[src/rtl/reg_vga_ctrl.sv]
// reg_vga_ctrl: VGA register block on the local peripheral bus.
//
// Provides enable and interrupt-enable control, live and sticky (W1C) blanking status with a
// level interrupt, a free-running frame counter and NUM_PLANE double-buffered scroll registers
// whose active copies load at vertical-blank start.
//
// Optional build macro: VGA_LINE_COUNTER_EN adds a saturating read-only line counter at 0x0C.
// Without it, 0x0C is unmapped and no counter logic exists.
//
// Ports:
//   clk_i        clock
//   rst_i        synchronous active-high reset
//   sel_i        block select
//   addr_i       byte address, only [7:2] decoded
//   we_i         [2]=write, [1:0]: 00 byte, 01 halfword, 10 word
//   wdata_i      write data
//   rdata_o      combinational read data (0 when unselected or unmapped)
//   vblank_i     vertical blank from the timing generator
//   hblank_i     horizontal blank from the timing generator
//   vga_en_o     VGA enable (CTRL bit 0)
//   irq_o        level interrupt request
//   scroll_x_o   active X offsets, plane p at [p*SCROLL_W +: SCROLL_W]
//   scroll_y_o   active Y offsets, same packing
module reg_vga_ctrl #(
    parameter int unsigned XLEN      = 32,
    parameter int unsigned NUM_PLANE = 2,
    parameter int unsigned SCROLL_W  = 10,
    parameter int unsigned FCNT_W    = 16
) (
    input  logic                          clk_i,
    input  logic                          rst_i,
    input  logic                          sel_i,
    input  logic [XLEN-1:0]               addr_i,
    input  logic [2:0]                    we_i,
    input  logic [XLEN-1:0]               wdata_i,
    output logic [XLEN-1:0]               rdata_o,
    input  logic                          vblank_i,
    input  logic                          hblank_i,
    output logic                          vga_en_o,
    output logic                          irq_o,
    output logic [NUM_PLANE*SCROLL_W-1:0] scroll_x_o,
    output logic [NUM_PLANE*SCROLL_W-1:0] scroll_y_o
);

    localparam logic [5:0]  IdxCtrl   = 6'h00;
    localparam logic [5:0]  IdxStat   = 6'h01;
    localparam logic [5:0]  IdxFcnt   = 6'h02;
`ifdef VGA_LINE_COUNTER_EN
    localparam logic [5:0]  IdxLine   = 6'h03;
`endif
    localparam int unsigned IdxScroll = 8;

    logic [5:0]      word_idx;
    logic            wr_en;
    logic [XLEN-1:0] wmask;

    assign word_idx = addr_i[7:2];
    assign wr_en    = sel_i & we_i[2];

    // Byte-lane mask of the bits a write may touch.
    always_comb begin
        wmask = '0;
        case (we_i[1:0])
            2'b00:   wmask[7:0]  = '1;
            2'b01:   wmask[15:0] = '1;
            default: wmask       = '1;
        endcase
    end

    logic unused_bus;
    assign unused_bus = ^{addr_i[XLEN-1:8], addr_i[1:0], wdata_i, wmask};

    // ------------------------------------------------------------------
    // Blank edge detection
    // ------------------------------------------------------------------
    logic vblank_q, hblank_q;
    logic vrise, hrise;

    assign vrise = vblank_i & ~vblank_q;
    assign hrise = hblank_i & ~hblank_q;

    // ------------------------------------------------------------------
    // CTRL, STAT flags, FCNT
    // ------------------------------------------------------------------
    logic [2:0]        ctrl_q, ctrl_d;
    logic              vflag_q, vflag_d;
    logic              hflag_q, hflag_d;
    logic [FCNT_W-1:0] fcnt_q, fcnt_d;

    always_comb begin
        ctrl_d = ctrl_q;
        if (wr_en && word_idx == IdxCtrl) begin
            // CTRL bits sit in byte 0, which every lane size covers.
            ctrl_d = wdata_i[2:0];
        end

        vflag_d = vflag_q;
        hflag_d = hflag_q;
        if (wr_en && word_idx == IdxStat) begin
            if (wmask[8] && wdata_i[8]) vflag_d = 1'b0;
            if (wmask[9] && wdata_i[9]) hflag_d = 1'b0;
        end
        // Applied after the clear so a coincident event wins.
        if (vrise && ctrl_q[0]) vflag_d = 1'b1;
        if (hrise && ctrl_q[0]) hflag_d = 1'b1;

        fcnt_d = fcnt_q;
        if (wr_en && word_idx == IdxFcnt) begin
            fcnt_d = '0;
        end else if (vrise && ctrl_q[0]) begin
            fcnt_d = fcnt_q + FCNT_W'(1);
        end
    end

    always_ff @(posedge clk_i) begin
        if (rst_i) begin
            vblank_q <= 1'b0;
            hblank_q <= 1'b0;
            ctrl_q   <= '0;
            vflag_q  <= 1'b0;
            hflag_q  <= 1'b0;
            fcnt_q   <= '0;
        end else begin
            vblank_q <= vblank_i;
            hblank_q <= hblank_i;
            ctrl_q   <= ctrl_d;
            vflag_q  <= vflag_d;
            hflag_q  <= hflag_d;
            fcnt_q   <= fcnt_d;
        end
    end

    assign vga_en_o = ctrl_q[0];
    assign irq_o    = (vflag_q & ctrl_q[1]) | (hflag_q & ctrl_q[2]);

`ifdef VGA_LINE_COUNTER_EN
    // ------------------------------------------------------------------
    // Line counter: vrise restart dominates a coincident hrise
    // ------------------------------------------------------------------
    logic [11:0] line_q, line_d;

    always_comb begin
        line_d = line_q;
        if (vrise) begin
            line_d = '0;
        end else if (hrise && ctrl_q[0] && !(&line_q)) begin
            line_d = line_q + 12'd1;
        end
    end

    always_ff @(posedge clk_i) begin
        if (rst_i) begin
            line_q <= '0;
        end else begin
            line_q <= line_d;
        end
    end
`endif

    // ------------------------------------------------------------------
    // Scroll planes: staging written by the bus, active loaded from staging
    // ------------------------------------------------------------------
    logic [NUM_PLANE-1:0][XLEN-1:0] stg_word;
    logic                           load_active;

    // Disabled: active tracks staging every cycle. Enabled: only at vblank start.
    assign load_active = ~ctrl_q[0] | vrise;

    for (genvar p = 0; p < NUM_PLANE; p++) begin : g_plane
        logic [SCROLL_W-1:0] stg_x_q, stg_x_d;
        logic [SCROLL_W-1:0] stg_y_q, stg_y_d;
        logic [SCROLL_W-1:0] act_x_q, act_y_q;
        logic                hit;

        assign hit = wr_en && (word_idx == 6'(IdxScroll + p));

        always_comb begin
            stg_x_d = stg_x_q;
            stg_y_d = stg_y_q;
            if (hit) begin
                stg_x_d = (stg_x_q & ~wmask[SCROLL_W-1:0])
                        | (wdata_i[SCROLL_W-1:0] & wmask[SCROLL_W-1:0]);
                stg_y_d = (stg_y_q & ~wmask[16 +: SCROLL_W])
                        | (wdata_i[16 +: SCROLL_W] & wmask[16 +: SCROLL_W]);
            end
        end

        always_ff @(posedge clk_i) begin
            if (rst_i) begin
                stg_x_q <= '0;
                stg_y_q <= '0;
                act_x_q <= '0;
                act_y_q <= '0;
            end else begin
                stg_x_q <= stg_x_d;
                stg_y_q <= stg_y_d;
                // Loads the pre-write staging value; a same-cycle write waits for the next load.
                if (load_active) begin
                    act_x_q <= stg_x_q;
                    act_y_q <= stg_y_q;
                end
            end
        end

        assign stg_word[p] = (XLEN'(stg_y_q) << 16) | XLEN'(stg_x_q);
        assign scroll_x_o[p*SCROLL_W +: SCROLL_W] = act_x_q;
        assign scroll_y_o[p*SCROLL_W +: SCROLL_W] = act_y_q;
    end

    // ------------------------------------------------------------------
    // Read mux
    // ------------------------------------------------------------------
    always_comb begin
        rdata_o = '0;
        if (sel_i) begin
            case (word_idx)
                IdxCtrl: rdata_o[2:0] = ctrl_q;
                IdxStat: begin
                    rdata_o[0] = vblank_i;
                    rdata_o[1] = hblank_i;
                    rdata_o[8] = vflag_q;
                    rdata_o[9] = hflag_q;
                end
                IdxFcnt: rdata_o[FCNT_W-1:0] = fcnt_q;
`ifdef VGA_LINE_COUNTER_EN
                IdxLine: rdata_o[11:0] = line_q;
`endif
                default: begin
                    for (int p = 0; p < NUM_PLANE; p++) begin
                        if (word_idx == 6'(IdxScroll + p)) rdata_o = stg_word[p];
                    end
                end
            endcase
        end
    end

endmodule

[config.mk]
export PLATFORM = asap7
export DESIGN_NAME = reg_vga_ctrl
export DESIGN_NICKNAME = d
export VERILOG_FILES = /design/src/rtl/reg_vga_ctrl.sv
export SDC_FILE = /design/constraint.sdc
export NUM_CORES = 1
export LEC_CHECK = 0
export BUFFER_PORTS_ARGS = -buffer_cell BUFx2_ASAP7_75t_R
export CAP_MARGIN = 20
export CORE_MARGIN = 3
export CORE_UTILIZATION = 30
export CORNER = WC
export CTS_CLUSTER_SIZE = 28
export DETAILED_ROUTE_END_ITERATION = 16
export PLACE_DENSITY = 0.47
export SLEW_MARGIN = 20
export SYNTH_ARGS = -nofsm -noshare
export SYNTH_HDL_FRONTEND = slang
export SYNTH_SLANG_ARGS = --single-unit
[constraint.sdc]
# times in ps, capacitances in fF
create_clock -name clk_i -period 1020 [get_ports clk_i]
set_input_delay 51 -clock clk_i [delete_from_list [all_inputs] [get_ports clk_i]]
set_output_delay 51 -clock clk_i [all_outputs]
set_load 1 [all_outputs]
[asap7_excerpts/config.mk]
# Excerpt of asap7/config.mk
# A value set with ?= is a default, which the design's own settings replace.
export DONT_USE_CELLS          = *x1p*_ASAP7* *xp*_ASAP7*
export DONT_USE_CELLS          += SDF* ICG*
export MIN_ROUTING_LAYER       ?= M2
export MIN_CLK_ROUTING_LAYER   ?= M4
export MAX_ROUTING_LAYER       ?= M7
[asap7_excerpts/tech.lef]
# Excerpt of asap7/lef/asap7_tech_1x_201209.lef
LAYER M1
  TYPE ROUTING ;
  DIRECTION VERTICAL ;
  PITCH 0.036 ;
  WIDTH 0.018 ;
END M1
LAYER M2
  TYPE ROUTING ;
  DIRECTION HORIZONTAL ;
  WIDTH 0.018 ;
  PITCH 0.045 0.036 ;
END M2
LAYER M3
  TYPE ROUTING ;
  DIRECTION VERTICAL ;
  PITCH 0.036 ;
  WIDTH 0.018 ;
END M3
LAYER M4
  TYPE ROUTING ;
  DIRECTION HORIZONTAL ;
  PITCH 0.048 ;
  WIDTH 0.024 ;
END M4
LAYER M5
  TYPE ROUTING ;
  DIRECTION VERTICAL ;
  PITCH 0.048 ;
  WIDTH 0.024 ;
END M5
LAYER M6
  TYPE ROUTING ;
  DIRECTION HORIZONTAL ;
  PITCH 0.064 ;
  WIDTH 0.032 ;
END M6
LAYER M7
  TYPE ROUTING ;
  DIRECTION VERTICAL ;
  PITCH 0.064 ;
  WIDTH 0.032 ;
  TYPE ROUTING ;
  DIRECTION VERTICAL ;
END M7
# Excerpt of asap7/lef/asap7sc7p5t_28_R_1x_220121a.lef
SITE asap7sc7p5t
  CLASS CORE ;
  SIZE 0.054 BY 0.270 ;
END asap7sc7p5t
[asap7_excerpts/setRC.tcl]
# Excerpt of asap7/setRC.tcl
# kohm/um and fF/um, for estimates until the routed wires are extracted.
set_layer_rc -layer M2 -resistance 4.62311E-02 -capacitance 1.84542E-01
set_layer_rc -layer M3 -resistance 3.63251E-02 -capacitance 1.53955E-01
set_layer_rc -layer M4 -resistance 2.03083E-02 -capacitance 1.89434E-01
set_layer_rc -layer M5 -resistance 1.93005E-02 -capacitance 1.71593E-01
set_layer_rc -layer M6 -resistance 1.18619E-02 -capacitance 1.76146E-01
set_layer_rc -layer M7 -resistance 1.25311E-02 -capacitance 1.47030E-01
set_wire_rc -signal -resistance 3.23151E-02 -capacitance 1.73323E-01
set_wire_rc -clock -resistance 5.13971E-02 -capacitance 1.44549E-01
[asap7_excerpts/cells.lib]
/* An excerpt, not the whole library; the values are those that the flow read. Cells: for some kinds
   of gate, the type with the most total area after synthesis of run 1. Some cells of the worst
   setup path after layout of run 1 are included. Delay tables are given for some arcs of that path,
   cut to the rows and columns near its slews and loads. Of an arc's conditions, only those that set
   its delay on the path are kept. The other tables are samples, cut to their first index points.
   Units and nominal conditions, the same in each file, are given once. Other cells, attributes and
   tables are omitted. */
/* asap7/lib/NLDM/asap7sc7p5t_INVBUF_RVT_SS_nldm_220122.lib.gz */
library (asap7sc7p5t_INVBUF_RVT_SS_nldm_211120) {
  delay_model : table_lookup;
  capacitive_load_unit (1,ff);
  leakage_power_unit : "1pW";
  time_unit : "1ps";
  voltage_unit : "1V";
  input_threshold_pct_fall : 50;
  input_threshold_pct_rise : 50;
  nom_temperature : 100;
  nom_voltage : 0.63;
  output_threshold_pct_fall : 50;
  output_threshold_pct_rise : 50;
  slew_lower_threshold_pct_fall : 10;
  slew_lower_threshold_pct_rise : 10;
  slew_upper_threshold_pct_fall : 90;
  slew_upper_threshold_pct_rise : 90;
  operating_conditions (PVT_0P63V_100C) {
    process : 1;
    temperature : 100;
    voltage : 0.63;
  }
  lu_table_template (delay_template_7x7_x1) {
    variable_1 : input_net_transition;
    variable_2 : total_output_net_capacitance;
  }
  cell (BUFx2_ASAP7_75t_R) {
    area : 0.0729;
    leakage_power () {
      value : 1885.9;
    }
    pin (Y) {
      direction : output;
      function : "A";
      timing () {
        related_pin : "A";
        timing_sense : positive_unate;
        timing_type : combinational;
        cell_rise (delay_template_7x7_x1) {
          index_1 ("20, 40, 80");
          index_2 ("1.44, 2.88, 5.76");
          values ( \
            "29.897, 35.1704, 44.8399", \
            "36.702, 41.9959, 51.6744", \
            "46.8935, 52.3365, 62.1418" \
          );
        }
      }
    }
    pin (A) {
      direction : input;
      capacitance : 0.5065;
      rise_capacitance : 0.5065;
      fall_capacitance : 0.506375;
    }
  }
  cell (INVx1_ASAP7_75t_R) {
    area : 0.04374;
    leakage_power () {
      value : 707.158;
    }
    pin (Y) {
      direction : output;
      function : "!A";
    }
    pin (A) {
      direction : input;
      capacitance : 0.578766;
      rise_capacitance : 0.578766;
      fall_capacitance : 0.578112;
    }
  }
}
/* asap7/lib/NLDM/asap7sc7p5t_OA_RVT_SS_nldm_211120.lib.gz */
library (asap7sc7p5t_OA_RVT_SS_nldm_211120) {
  lu_table_template (delay_template_7x7_x1) {
    variable_1 : input_net_transition;
    variable_2 : total_output_net_capacitance;
  }
  cell (OA211x2_ASAP7_75t_R) {
    area : 0.11664;
    leakage_power () {
      value : 2244.72;
    }
    pin (Y) {
      direction : output;
      function : "(A1 * B * C) + (A2 * B * C)";
    }
    pin (A1) {
      direction : input;
      capacitance : 0.452518;
      rise_capacitance : 0.450054;
      fall_capacitance : 0.452518;
    }
    pin (A2) {
      direction : input;
      capacitance : 0.481403;
      rise_capacitance : 0.481403;
      fall_capacitance : 0.480953;
    }
    pin (B) {
      direction : input;
      capacitance : 0.364942;
      rise_capacitance : 0.364942;
      fall_capacitance : 0.359935;
    }
    pin (C) {
      direction : input;
      capacitance : 0.375156;
      rise_capacitance : 0.375156;
      fall_capacitance : 0.368269;
    }
  }
  cell (OAI22x1_ASAP7_75t_R) {
    area : 0.1458;
    pin (Y) {
      direction : output;
      function : "(!A1 * !A2) + (!B1 * !B2)";
      timing () {
        related_pin : "B1";
        timing_sense : negative_unate;
        timing_type : combinational;
        when : "(A1 * A2 * !B2)";
        cell_rise (delay_template_7x7_x1) {
          index_1 ("20, 40, 80");
          index_2 ("0.72, 1.44");
          values ( \
            "21.4183, 26.0464", \
            "25.8588, 31.0012", \
            "32.1424, 38.3522" \
          );
        }
      }
    }
    pin (A1) {
      direction : input;
      capacitance : 0.986373;
      rise_capacitance : 0.978498;
      fall_capacitance : 0.986373;
    }
    pin (A2) {
      direction : input;
      capacitance : 1.12479;
      rise_capacitance : 1.12479;
      fall_capacitance : 1.12278;
    }
    pin (B1) {
      direction : input;
      capacitance : 0.900174;
      rise_capacitance : 0.900174;
      fall_capacitance : 0.897666;
    }
    pin (B2) {
      direction : input;
      capacitance : 1.03847;
      rise_capacitance : 1.03847;
      fall_capacitance : 1.02743;
    }
  }
}
/* asap7/lib/NLDM/asap7sc7p5t_SEQ_RVT_SS_nldm_220123.lib */
library (asap7sc7p5t_SEQ_RVT_SS_nldm_220123) {
  power_lut_template (passive_power_template_7x1) {
    variable_1 : input_transition_time;
  }
  cell (DFFHQNx1_ASAP7_75t_R) {
    area : 0.2916;
    leakage_power () {
      value : 3148.24;
    }
    pin (QN) {
      direction : output;
      function : "IQN";
    }
    pin (CLK) {
      direction : input;
      capacitance : 0.446638;
      rise_capacitance : 0.446567;
      fall_capacitance : 0.446638;
      internal_power () {
        when : "(!D * !QN)";
        fall_power (passive_power_template_7x1) {
          index_1 ("5, 10, 20");
          values ( \
            "0.451302, 0.449199, 0.445102" \
          );
        }
      }
    }
    pin (D) {
      direction : input;
      capacitance : 0.524726;
      rise_capacitance : 0.524726;
      fall_capacitance : 0.518657;
    }
    ff (IQN,IQNN) {
      clocked_on : "CLK";
      next_state : "!D";
    }
  }
}
/* asap7/lib/NLDM/asap7sc7p5t_SIMPLE_RVT_SS_nldm_211120.lib.gz */
library (asap7sc7p5t_SIMPLE_RVT_SS_nldm_211120) {
  lu_table_template (delay_template_7x7_x1) {
    variable_1 : input_net_transition;
    variable_2 : total_output_net_capacitance;
  }
  cell (AND3x1_ASAP7_75t_R) {
    area : 0.08748;
    pin (Y) {
      direction : output;
      function : "(A * B * C)";
      timing () {
        related_pin : "C";
        timing_sense : positive_unate;
        timing_type : combinational;
        cell_rise (delay_template_7x7_x1) {
          index_1 ("40, 80, 160");
          index_2 ("0.72, 1.44");
          values ( \
            "41.2338, 47.1267", \
            "47.3412, 53.3992", \
            "56.6691, 63.0106" \
          );
        }
      }
    }
    pin (A) {
      direction : input;
      capacitance : 0.548668;
      rise_capacitance : 0.547046;
      fall_capacitance : 0.548668;
    }
    pin (B) {
      direction : input;
      capacitance : 0.511133;
      rise_capacitance : 0.511133;
      fall_capacitance : 0.501984;
    }
    pin (C) {
      direction : input;
      capacitance : 0.510343;
      rise_capacitance : 0.510343;
      fall_capacitance : 0.499426;
    }
  }
  cell (NAND2x1_ASAP7_75t_R) {
    area : 0.08748;
    leakage_power () {
      value : 1019.9;
    }
    pin (Y) {
      direction : output;
      function : "(!A) + (!B)";
    }
    pin (A) {
      direction : input;
      capacitance : 0.924899;
      rise_capacitance : 0.924899;
      fall_capacitance : 0.89242;
    }
    pin (B) {
      direction : input;
      capacitance : 0.924444;
      rise_capacitance : 0.924352;
      fall_capacitance : 0.924444;
    }
  }
  cell (OR4x1_ASAP7_75t_R) {
    area : 0.10206;
    pin (Y) {
      direction : output;
      function : "(A) + (B) + (C) + (D)";
      timing () {
        related_pin : "D";
        timing_sense : positive_unate;
        timing_type : combinational;
        cell_fall (delay_template_7x7_x1) {
          index_1 ("40, 80");
          index_2 ("2.88, 5.76, 11.52");
          values ( \
            "79.3043, 96.0238, 125.631", \
            "84.9038, 101.72, 131.353" \
          );
        }
      }
    }
    pin (A) {
      direction : input;
      capacitance : 0.553988;
      rise_capacitance : 0.553988;
      fall_capacitance : 0.55117;
    }
    pin (B) {
      direction : input;
      capacitance : 0.50988;
      rise_capacitance : 0.503481;
      fall_capacitance : 0.50988;
    }
    pin (C) {
      direction : input;
      capacitance : 0.505853;
      rise_capacitance : 0.497947;
      fall_capacitance : 0.505853;
    }
    pin (D) {
      direction : input;
      capacitance : 0.524946;
      rise_capacitance : 0.515291;
      fall_capacitance : 0.524946;
    }
  }
}
======== Use of the excerpt's cells after synthesis of run 1 ========
cells by type
  cell              count  area of all instances (µm²)
  DFFHQNx1          103    30.035
  OA211x2           80     9.331
  NAND2x1           88     7.698
  BUFx2             98     7.144
  INVx1             64     2.799
  OAI22x1           18     2.624
  OR4x1             15     1.531
  AND3x1            14     1.225
  other types (26)  126    14.974
  all cells         606    77.361

======== Cell delays on the worst setup path of the routed design of run 1 ========
Loads are pin plus wire capacitance. Wire resistance can move a delay away from a plain table lookup.
launch
  kind .................................... input port to output port
  input arrival ........................... 51.0 ps
arc by arc
  cell     arc      edge in and out  wire delay to the input (ps)  input transition (ps)  fanout  output load (fF)  arc delay (ps)  output arrival (ps)
  BUFx2    A -> Y   fall -> fall     0.1                           0.2                    8       6.27              39.4            90.5
  OR3x1    C -> Y   fall -> fall     0.9                           40.1                   7       4.42              72.4            163.7
  OR4x1    D -> Y   fall -> fall     0.7                           57.6                   9       9.07              114.7           279.1
  BUFx2    A -> Y   fall -> fall     0.3                           109.9                  10      11.53             82.7            362.1
  OAI22x1  B1 -> Y  fall -> rise     1.3                           71.0                   1       0.63              29.9            393.4
  AND3x1   C -> Y   rise -> rise     0.0                           47.7                   1       0.56              41.1            434.5
  BUFx2    A -> Y   rise -> rise     0.0                           21.0                   1       1.60              30.7            465.3
at the end point
  data arrival time ....................... 465.5 ps
  required time ........................... 969.0 ps
  slack ................................... 503.5 ps

==> run_results.csv, run 1 <==
group,metric,value,unit
grt,globalRoutem3Util,0.0789,
cts,cts_made_buffers,9,
critical_path,critical_path.max_fanout,10,
power,max-vdd-ir-drop,0.000546,V
final_layout,area_growth,7.33,%
yosys,netlist_instances,606,
cts,cts_setup_buffers,0,
final_layout,post_route_cell_area,83.0,um^2
sta,max_freq,1940,MHz
placed_design,hpwl,1490,um
worst_hold_path,hold_class,"in2reg",
yosys,synth_seq_cells,103,
yosys,synth-seq-area-share,0.388,
grt,m4_usage,0.0285,
drt,drt_first_iter_violations,157,
drt,drt_pre_antenna_iters,4,
sta,post-route-min-period,517,ps
final_layout,fin_nets,703,
sta,tns,0,ps
placed_design,gpl.final_weighted_congestion,0.512,
sta,timing.final.setup_violations,0,
sta,rsz0062_at_grt,"false",
critical_path,cp_cell_sequence,"BUFx2 > OR3x1 > OR4x1 > BUFx2 > OAI22x1 > AND3x1 > BUFx2",
cts,clk_path_buf_depth,2,
power,total_leakage_power,1150,nW
power,power.density,2010,mW/mm^2
sta,worst-slew-pin-transition,232,ps
grt,first_pass_grt_wire_length,2820,um
die,die_height,22.1,um
sta,pins_over_slew_limit,0,
yosys,syn_area_per_cell,0.128,um^2
drt,drt.antenna.violating_nets,0,
sta,hold_viol_final,0,
sta,clock_skew,7.93,ps
final_layout,n_antenna_cell,0,
die,fp.coreArea,250,um^2
final_layout,num-fill-cells,1217,
grt,first_global_vias,4681,
grt,grt_start_max_net_pins,72,
critical_path,cp_data_required_time,969,ps
power,design_power_total,167,uW
drt,vias_per_cell,6.77,
cts,cts-resized-gates,0,
cts,clock-sinks,103,
die,design.die.area,487,um^2
critical_path,crit_path_top_cell_by_count,"BUFx2",
job,max_cap_viol_count,0,
critical_path,worstPathArrival,466,ps
grt,grt.total_usage,0.0469,
die,rows,58,
sta,slew-limit-headroom,0.275,
sta,final_min_period_over_clock_period,0.506,
grt,grt_most_used_layer,"M2",
drt,routed_wire_length_per_instance,2.56,um
critical_path,stage_delay_of_the_slowest_cell_on_the_critical_path,115,ps
drt,routed_wirelength,1930,um
yosys,synth.yosys.warnings,1,
placed_design,dpl_cell_area,77.8,um^2
cts,cts.hold.buffers_added,24,
cts,insertion_delay,101,ps
critical_path,worstSetupStartpointType,"primary input",
status,status,"complete, no violations",
yosys,netlist-cell-type-count,34,
cts,clk_pin_slew,50,ps
final_layout,drive_above_1_share,0.442,
die,fp.dieW,22.1,um
drt,via_count,5091,
grt,globalRoute.totalOverflow,0,
critical_path,critical-path-slowest-cell,"OR4x1",
cts,cts_tree,"built",
die,io-pin-count,146,
yosys,synth_cell_area,77.4,um^2
grt,grt.m2_usage,0.102,
cts,htree_levels,3,
critical_path,kind_of_end_point_of_the_critical_path,"output pin",
cts,clock_tree_root_buffer_cell,"BUFx4",
placed_design,port_buffers,101,
die,initial_core_util,0.309,
critical_path,crit_type,"in2out",
drt,post-route-drc-count,0,
==> kinds of logic after synthesis <==
logic type,Yosys count,share of synthesized area
buffers and inverters,189,0.178
AND/OR/NAND/NOR,174,0.206
AO/OA/AOI/OAI,135,0.218
flip-flops,103,0.388
XOR/XNOR,4,0.00829
other,1,0.000565
==> state kept, by name (all words and copies together) (netlist names) <==
register and cells:
g_plane.stg_y_q 20, vflag_q 1, vblank_q 1, g_plane.act_y_q 20, g_plane.stg_x_q 20, g_plane.act_x_q 20, hflag_q 1, fcnt_q 16
hblank_q 1, ctrl_q 3
==> per-stage QoR <==
| stage | utilization | instances | hold slack [ps] | worst slack (ps) |
|---|---|---|---|---|
| after floorplan | - | 611 | 62.0 | 619 |
| after global routing | 0.332 | 752 | 0.821 | 483 |
| final | 0.332 | 752 | 7.95 | 503 |
| after detailed placement | 0.311 | 709 | 89.5 | 499 |
| after CTS | 0.330 | 749 | 0.364 | 499 |
| after global placement | 0.311 | 709 | 88.9 | 499 |
==> critical path: cells and delay by family <==
kind	cells	cell delay (ps)
AO/OA/AOI/OAI	1	30
buffers and inverters	3	153
AND/OR/NAND/NOR	3	228
==> where the power goes <==
group | internal, mW | switching [mW]
sequential | 0.0938 | 0.000268
clock | 0.0268 | 0.0361
combinational | 0.00365 | 0.00517
==> layer usage <==
layer | share of wire | wire, um
M2 | 0.41 | 781
M3 | 0.41 | 788
M4 | 0.11 | 221
M5 | 0.070 | 135
M6 | 0 | 0
M7 | 0 | 0
==> cell usage in the layout (no fill, tap or decap), types with 2 or more instances in the layout <==
cell type	count
AND2x2	23
AND3x1	14
AND4x1	4
AND5x1	2
AO21x1	3
AO222x2	2
AOI211x1	4
AOI21x1	5
BUFx10	3
BUFx2	131
BUFx4	9
CKINVDCx5p33	3
DFFHQNx1	103
INVx1	63
NAND2x1	88
NOR2x1	4
NOR3x1	2
OA211x2	80
OA21x2	9
OA222x2	3
OA31x2	3
OAI21x1	5
OAI22x1	18
OR2x2	4
OR3x1	11
OR4x1	15
OR5x1	6
TIELOx1	6
XOR2x2	3
==> cells in the mapped netlist <==
cell type | instances | share of area
DFFHQNx1 | 103 | 0.39
BUFx2 | 98 | 0.092
NAND2x1 | 88 | 0.10
OA211x2 | 80 | 0.12
INVx1 | 64 | 0.036
AND2x2 | 23 | 0.026
BUFx6f | 19 | 0.036
OAI22x1 | 18 | 0.034
OR4x1 | 15 | 0.020
AND3x1 | 14 | 0.016
OR3x1 | 11 | 0.012
OA21x2 | 9 | 0.012
OR5x1 | 6 | 0.0090
AOI21x1 | 5 | 0.0075
BUFx3 | 5 | 0.0057
OAI21x1 | 5 | 0.0075
AND4x1 | 4 | 0.0053
AO21x1 | 4 | 0.0045
AOI211x1 | 4 | 0.0090
NOR2x1 | 4 | 0.0045
OR2x2 | 4 | 0.0045
OA222x2 | 3 | 0.0068
OA31x2 | 3 | 0.0085
XOR2x2 | 3 | 0.0062
AND5x1 | 2 | 0.0030
AO222x2 | 2 | 0.0045
BUFx12f | 2 | 0.0068
NOR3x1 | 2 | 0.0041
AO22x1 | 1 | 0.0017
BUFx4f | 1 | 0.0015
NAND3x1 | 1 | 0.0021
OA22x2 | 1 | 0.0019
TIELOx1 | 1 | 0.00057
XNOR2x2 | 1 | 0.0021
==> worst paths after layout <==
path,cells past startpoint,end,start,slack [ps]
max reg2reg,3,g_plane[0].act_y_q[9],ctrl_q[0],537
min,3,vblank_q,vblank_i,8
min reg2reg,1,g_plane[0].stg_x_q[9],g_plane[0].stg_x_q[9],101
max,7,rdata_o[24],addr_i[3],503
==> cell type report <==
class | count | area [um^2] | share of cell area
multi-input cells | 313 | 33.5 | 0.404
flip-flops and latches | 103 | 30.0 | 0.362
repair buffers | 134 | 10.1 | 0.121
well taps | 116 | 3.38 | 0.0407
inverters | 64 | 2.81 | 0.0339
clock buffers | 11 | 1.56 | 0.0188
clock inverters | 5 | 1.40 | 0.0169
tie cells | 6 | 0.262 | 0.00316
No activity file was read; power rests on OpenSTA's default activity.
==> run 2, diff against run 1 <==
--- a/config.mk
+++ b/config.mk
@@ -12,7 +12,7 @@
 export CORNER = WC
 export CTS_CLUSTER_SIZE = 28
 export DETAILED_ROUTE_END_ITERATION = 16
-export PLACE_DENSITY = 0.47
+export PLACE_DENSITY = 0.49
 export SLEW_MARGIN = 20
 export SYNTH_ARGS = -nofsm -noshare
 export SYNTH_HDL_FRONTEND = slang
==> constraint.sdc (replaced) <==
# times in ps, capacitances in fF
create_clock -name clk_i -period 460 [get_ports clk_i]
set_input_delay 23 -clock clk_i [delete_from_list [all_inputs] [get_ports clk_i]]
set_output_delay 23 -clock clk_i [all_outputs]
set_load 1 [all_outputs]
==> run_results.csv, run 2 (same netlist as run 1, synthesis figures left out) <==
group,metric,value,unit
status,status,"complete, no violations",
placed_design,hpwl,1500,um
worst_hold_path,hold_class,"in2reg",
drt,drt.antenna.violating_nets,0,
sta,worst-slew-pin-transition,143,ps
cts,insertion_delay,101,ps
grt,globalRoute.totalOverflow,0,
critical_path,crit_type,"reg2out",
sta,fin_hold_ws,8.96,ps
power,total_leakage_power,1180,nW
critical_path,cp_data_required_time,437,ps
sta,max_freq,2340,MHz
drt,m4RoutedLength,221,um
die,rows,58,
die,fp.coreArea,250,um^2
placed_design,placed_cell_count,719,
final_layout,fin_nets,735,
sta,rsz0062_at_grt,"false",
drt,topRoutingLayerUsed,"M5",
grt,first_global_vias,4857,
final_layout,area_growth,9.46,%
sta,pins_over_slew_limit,0,
critical_path,worstSetupStartpointType,"flip-flop",
drt,routed_wirelength,1930,um
final_layout,drive_above_1_share,0.469,
grt,first_pass_grt_wire_length,2860,um
sta,post-route-min-period,428,ps
cts,cts_tree,"built",
critical_path,stage_delay_of_the_slowest_cell_on_the_critical_path,90,ps
drt,routed_wire_length_per_instance,2.46,um
drt,route.m3.wl,807,um
die,die_height,22.1,um
cts,clk_pin_slew,51,ps
sta,tns,0,ps
drt,vias_per_cell,6.67,
critical_path,kind_of_end_point_of_the_critical_path,"output pin",
final_layout,final_common_cell,"BUFx2",
sta,slew-limit-headroom,0.553,
cts,clock-sinks,103,
final_layout,layoutNonFillerInstCount,784,
power,max-vdd-ir-drop,0.00171,V
critical_path,cp_cell_sequence,"BUFx2 > OR4x1 > OA21x2 > AOI21x1 > BUFx2",
grt,grt_start_max_net_pins,31,
die,initial_core_util,0.309,
critical_path,worstPathArrival,405,ps
drt,wirelength_m2,780,um
sta,final_min_period_over_clock_period,0.931,
final_layout,n_antenna_cell,0,
drt,drt_first_iter_violations,146,
critical_path,crit_family,"buffers and inverters",
drt,post-route-drc-count,0,
die,io-pin-count,146,
grt,grt.total_usage,0.0469,
final_layout,commonest_cells_after_routing_fill_and_taps_aside,"BUFx2, DFFHQNx1, NAND2x1, OA211x2, INVx1",
sta,timing.final.setup_violations,0,
power,power.density,4300,mW/mm^2
placed_design,port_buffers,101,
critical_path,critical_path.max_fanout,12,
cts,clk_path_buf_depth,2,
job,max_cap_viol_count,0,
critical_path,crit_path_top_cell_by_count,"BUFx2",
drt,via_count,5229,
cts,clock_tree_root_buffer_cell,"BUFx4",
cts,cts_made_buffers,9,
sta,hold_viol_final,0,
die,design.die.area,487,um^2
critical_path,critical-path-slowest-cell,"DFFHQNx1",
die,fp.dieW,22.1,um
drt,drt_pre_antenna_iters,4,
cts,htree_levels,3,
sta,clock_skew,9.17,ps
critical_path,critical_path_buf_inv_count,2,
final_layout,num-fill-cells,1203,
placed_design,gpl.final_weighted_congestion,0.520,
## run 2: layer usage
metal,global-route usage,up-vias
M7,0,-
M6,0,0
M5,0.0199,0
M4,0.0285,77
M3,0.0812,258
M2,0.102,2808
M1,-,2086
## run 2: worst paths after layout
kind | cells past startpoint | to | slack (ps) | from
worst max-delay path | 5 | rdata_o[0] | 32 | ctrl_q[0]
worst min-delay path | 5 | vflag_q | 9 | wdata_i[8]
worst max register to register | 4 | fcnt_q[8] | 72 | fcnt_q[2]
worst min register to register | 1 | g_plane[1].stg_x_q[9] | 103 | g_plane[1].stg_x_q[9]
## run 2: repair_timing
item / 4_1_cts / 5_1_grt
resized for setup: 0 / 0
setup buffers: 0 / 0
endpoints found under the hold margin: 47 / 2
hold buffers: 48 / 1
endpoints found under the setup margin: 0 / 0
## run 2: report_power, final
group	switching, mW	leakage, nW	internal, mW	total, mW
Combinational	0.0122	884	0.00958	0.0226
Sequential	0.000556	259	0.208	0.209
Clock	0.0791	37.3	0.0532	0.132
Total	0.0919	1180	0.271	0.364
## run 2: final cells by class
type	instances	area, um^2	area share
Multi-Input combinational cell	313	33.5	0.396
Sequential cell	103	30.0	0.355
Timing Repair Buffer	166	12.2	0.145
Tap cell	116	3.38	0.0399
Inverter	64	2.81	0.0332
Clock buffer	10	1.36	0.0160
Clock inverter	6	1.08	0.0127
Tie cell	6	0.262	0.00310
## run 2: worst min-delay path: cells and delay by family
family                 cells  cell delay, ps
AO/OA/AOI/OAI              2              42
buffers and inverters      3              73
## run 2: through the flow
| stage | setup WS, ps | utilization | instance area (um^2) | power (mW) |
|---|---|---|---|---|
| 6_report | 31.8 | 0.338 | 84.7 | 0.364 |
| 5_1_grt | 13.6 | 0.338 | 84.7 | 0.374 |
| 2_1_floorplan | 88.5 | - | 77.6 | 0.230 |
| 4_1_cts | 29.3 | 0.338 | 84.6 | 0.367 |
| 3_5_place_dp | 57.7 | 0.314 | 78.7 | 0.235 |
| 3_3_place_gp | 57.8 | 0.314 | 78.7 | 0.235 |
==> run 3, diff against run 2 <==
--- a/config.mk
+++ b/config.mk
@@ -7,6 +7,7 @@
 export LEC_CHECK = 0
 export BUFFER_PORTS_ARGS = -buffer_cell BUFx2_ASAP7_75t_R
 export CAP_MARGIN = 20
+export CORE_ASPECT_RATIO = 0.9
 export CORE_MARGIN = 3
 export CORE_UTILIZATION = 30
 export CORNER = WC
==> run_results.csv, run 3 (same netlist as run 1, synthesis figures left out) <==
group,metric,value,unit
die,fp.dieW,22.9,um
critical_path,r2r-start,"fcnt_q[2]",
worst_hold_path,hold_class,"in2reg",
worst_hold_path,hold_end,"hblank_q",
worst_hold_path,holdPathStages,4,
critical_path,worst_r2r_path_depth,4,
cts,clk_path_buf_depth,2,
final_layout,final_common_cell,"BUFx2",
grt,first_pass_grt_wire_length,2870,um
drt,vias_per_cell,6.76,
critical_path,worstPathArrival,395,ps
sta,hold_viol_final,0,
final_layout,area_growth,9.01,%
sta,rsz0062_at_grt,"false",
sta,pins_over_slew_limit,0,
critical_path,rrSetupSlack,65,ps
critical_path,cp_cell_sequence,"BUFx2 > OR4x1 > OA21x2 > AOI21x1 > BUFx2",
drt,via_count,5261,
die,design.die.area,487,um^2
sta,max_freq,2390,MHz
die,rows,55,
critical_path,crit_path_top_cell_by_count,"BUFx2",
critical_path,cp_data_required_time,437,ps
grt,globalRoute.totalOverflow,0,
critical_path,critical-path-slowest-cell,"DFFHQNx1",
die,die_height,21.2,um
sta,post-route-min-period,418,ps
critical_path,worstSetupStartpointType,"flip-flop",
drt,drt_pre_antenna_iters,4,
sta,worst-slew-pin-transition,210,ps
cts,cts_setup_buffers,0,
cts,clock_tree_root_buffer_cell,"BUFx4",
placed_design,placed_cell_count,713,
critical_path,critical_path.max_fanout,12,
drt,routed_wirelength,1960,um
die,initial_core_util,0.308,
grt,grt.total_usage,0.0476,
drt,routed_wire_length_per_instance,2.51,um
final_layout,drive_above_1_share,0.469,
final_layout,n_antenna_cell,0,
critical_path,crit_type,"reg2out",
power,max-vdd-ir-drop,0.00127,V
status,status,"complete, no violations",
sta,final_min_period_over_clock_period,0.908,
critical_path,r2r-end,"fcnt_q[8]",
critical_path,kind_of_end_point_of_the_critical_path,"output pin",
final_layout,fin_nets,735,
die,io-pin-count,146,
worst_hold_path,origin_of_the_worst_min_delay_path,"hblank_i",
job,max_cap_viol_count,0,
cts,clock-sinks,103,
drt,post-route-drc-count,0,
cts,htree_levels,3,
cts,cts_made_buffers,9,
cts,cts_tree,"built",
final_layout,layoutNonFillerInstCount,778,
sta,clock_skew,7.90,ps
grt,grt_start_max_net_pins,44,
power,power.density,4310,mW/mm^2
final_layout,commonest_cells_after_routing_fill_and_taps_aside,"BUFx2, DFFHQNx1, NAND2x1, OA211x2, INVx1",
sta,tns,0,ps
drt,drt.antenna.violating_nets,0,
cts,clk_pin_slew,49,ps
power,total_leakage_power,1180,nW
sta,timing.final.setup_violations,0,
drt,drt_first_iter_violations,125,
die,fp.coreArea,251,um^2
grt,first_global_vias,4789,
critical_path,stage_delay_of_the_slowest_cell_on_the_critical_path,88,ps
placed_design,hpwl,1550,um
sta,slew-limit-headroom,0.344,
placed_design,port_buffers,101,
placed_design,gpl.final_weighted_congestion,0.557,
cts,insertion_delay,99,ps
run 3: cell count changes in the layout (fill, tap and decap cells not counted), sizes merged:
cell,previous run,this run
INV,68,67
CKINVDC,2,1
BUF,176,178
run 3: final cells by class:
| type | count | area, um^2 |
|---|---|---|
| Clock buffer | 12 | 1.63 |
| Clock inverter | 4 | 0.612 |
| Inverter | 64 | 2.81 |
| Timing Repair Buffer | 166 | 12.3 |
| Sequential cell | 103 | 30.0 |
| Fill cell | 1227 | 167 |
| Tap cell | 110 | 3.21 |
| Tie cell | 6 | 0.262 |
| Multi-Input combinational cell | 313 | 33.5 |
run 3: routing by layer:
layer | wire length (um) | global-route usage
M2 | 851 | 0.111
M3 | 762 | 0.0756
M4 | 179 | 0.0226
M5 | 161 | 0.0265
M6 | 0 | 0
M7 | 0 | 0
run 3: power by group:
| part | switching, mW | internal [mW] |
|---|---|---|
| clock | 0.0740 | 0.0581 |
| combinational | 0.0120 | 0.00960 |
| sequential | 0.000572 | 0.208 |
run 3: through the flow:
step / setup slack [ps] / power, mW / area (um^2) / utilization / hold WS, ps
4_1_cts: 36.2 / 0.366 / 84.3 / 0.336 / 3.69
5_1_grt: 20.4 / 0.374 / 84.3 / 0.336 / 1.13
6_report: 42.2 / 0.363 / 84.3 / 0.336 / 6.71
2_1_floorplan: 88.5 / 0.230 / 77.6 / - / 34.0
3_3_place_gp: 57.3 / 0.235 / 78.5 / 0.313 / 59.2
3_5_place_dp: 57.7 / 0.235 / 78.5 / 0.313 / 61.3
run 3: timing repair:
action	4_1_cts	5_1_grt
endpoints found under the setup margin	0	0
hold buffers	49	0
gates resized for setup	0	0
endpoints found under the hold margin	47	0
run 3: how the worst max path moves through the flow:
stage          startpoint          to  cells after the start
3_5_place_dp    addr_i[7]  rdata_o[6]                      7
5_1_grt         ctrl_q[0]  rdata_o[0]                      5
4_1_cts         ctrl_q[0]  rdata_o[0]                      5
3_3_place_gp    addr_i[7]  rdata_o[6]                      7
6_report        ctrl_q[0]  rdata_o[0]                      5
2_1_floorplan   fcnt_q[2]   fcnt_q[8]                      4
run 3: worst max-delay path, delay by kind of cell (launching register included):
family                 cells  cell delay [ps]
AOI/OAI and AO/OA          2               49
and+or+nand+nor            1               61
DFF                        1               88
buffers and inverters      2               97
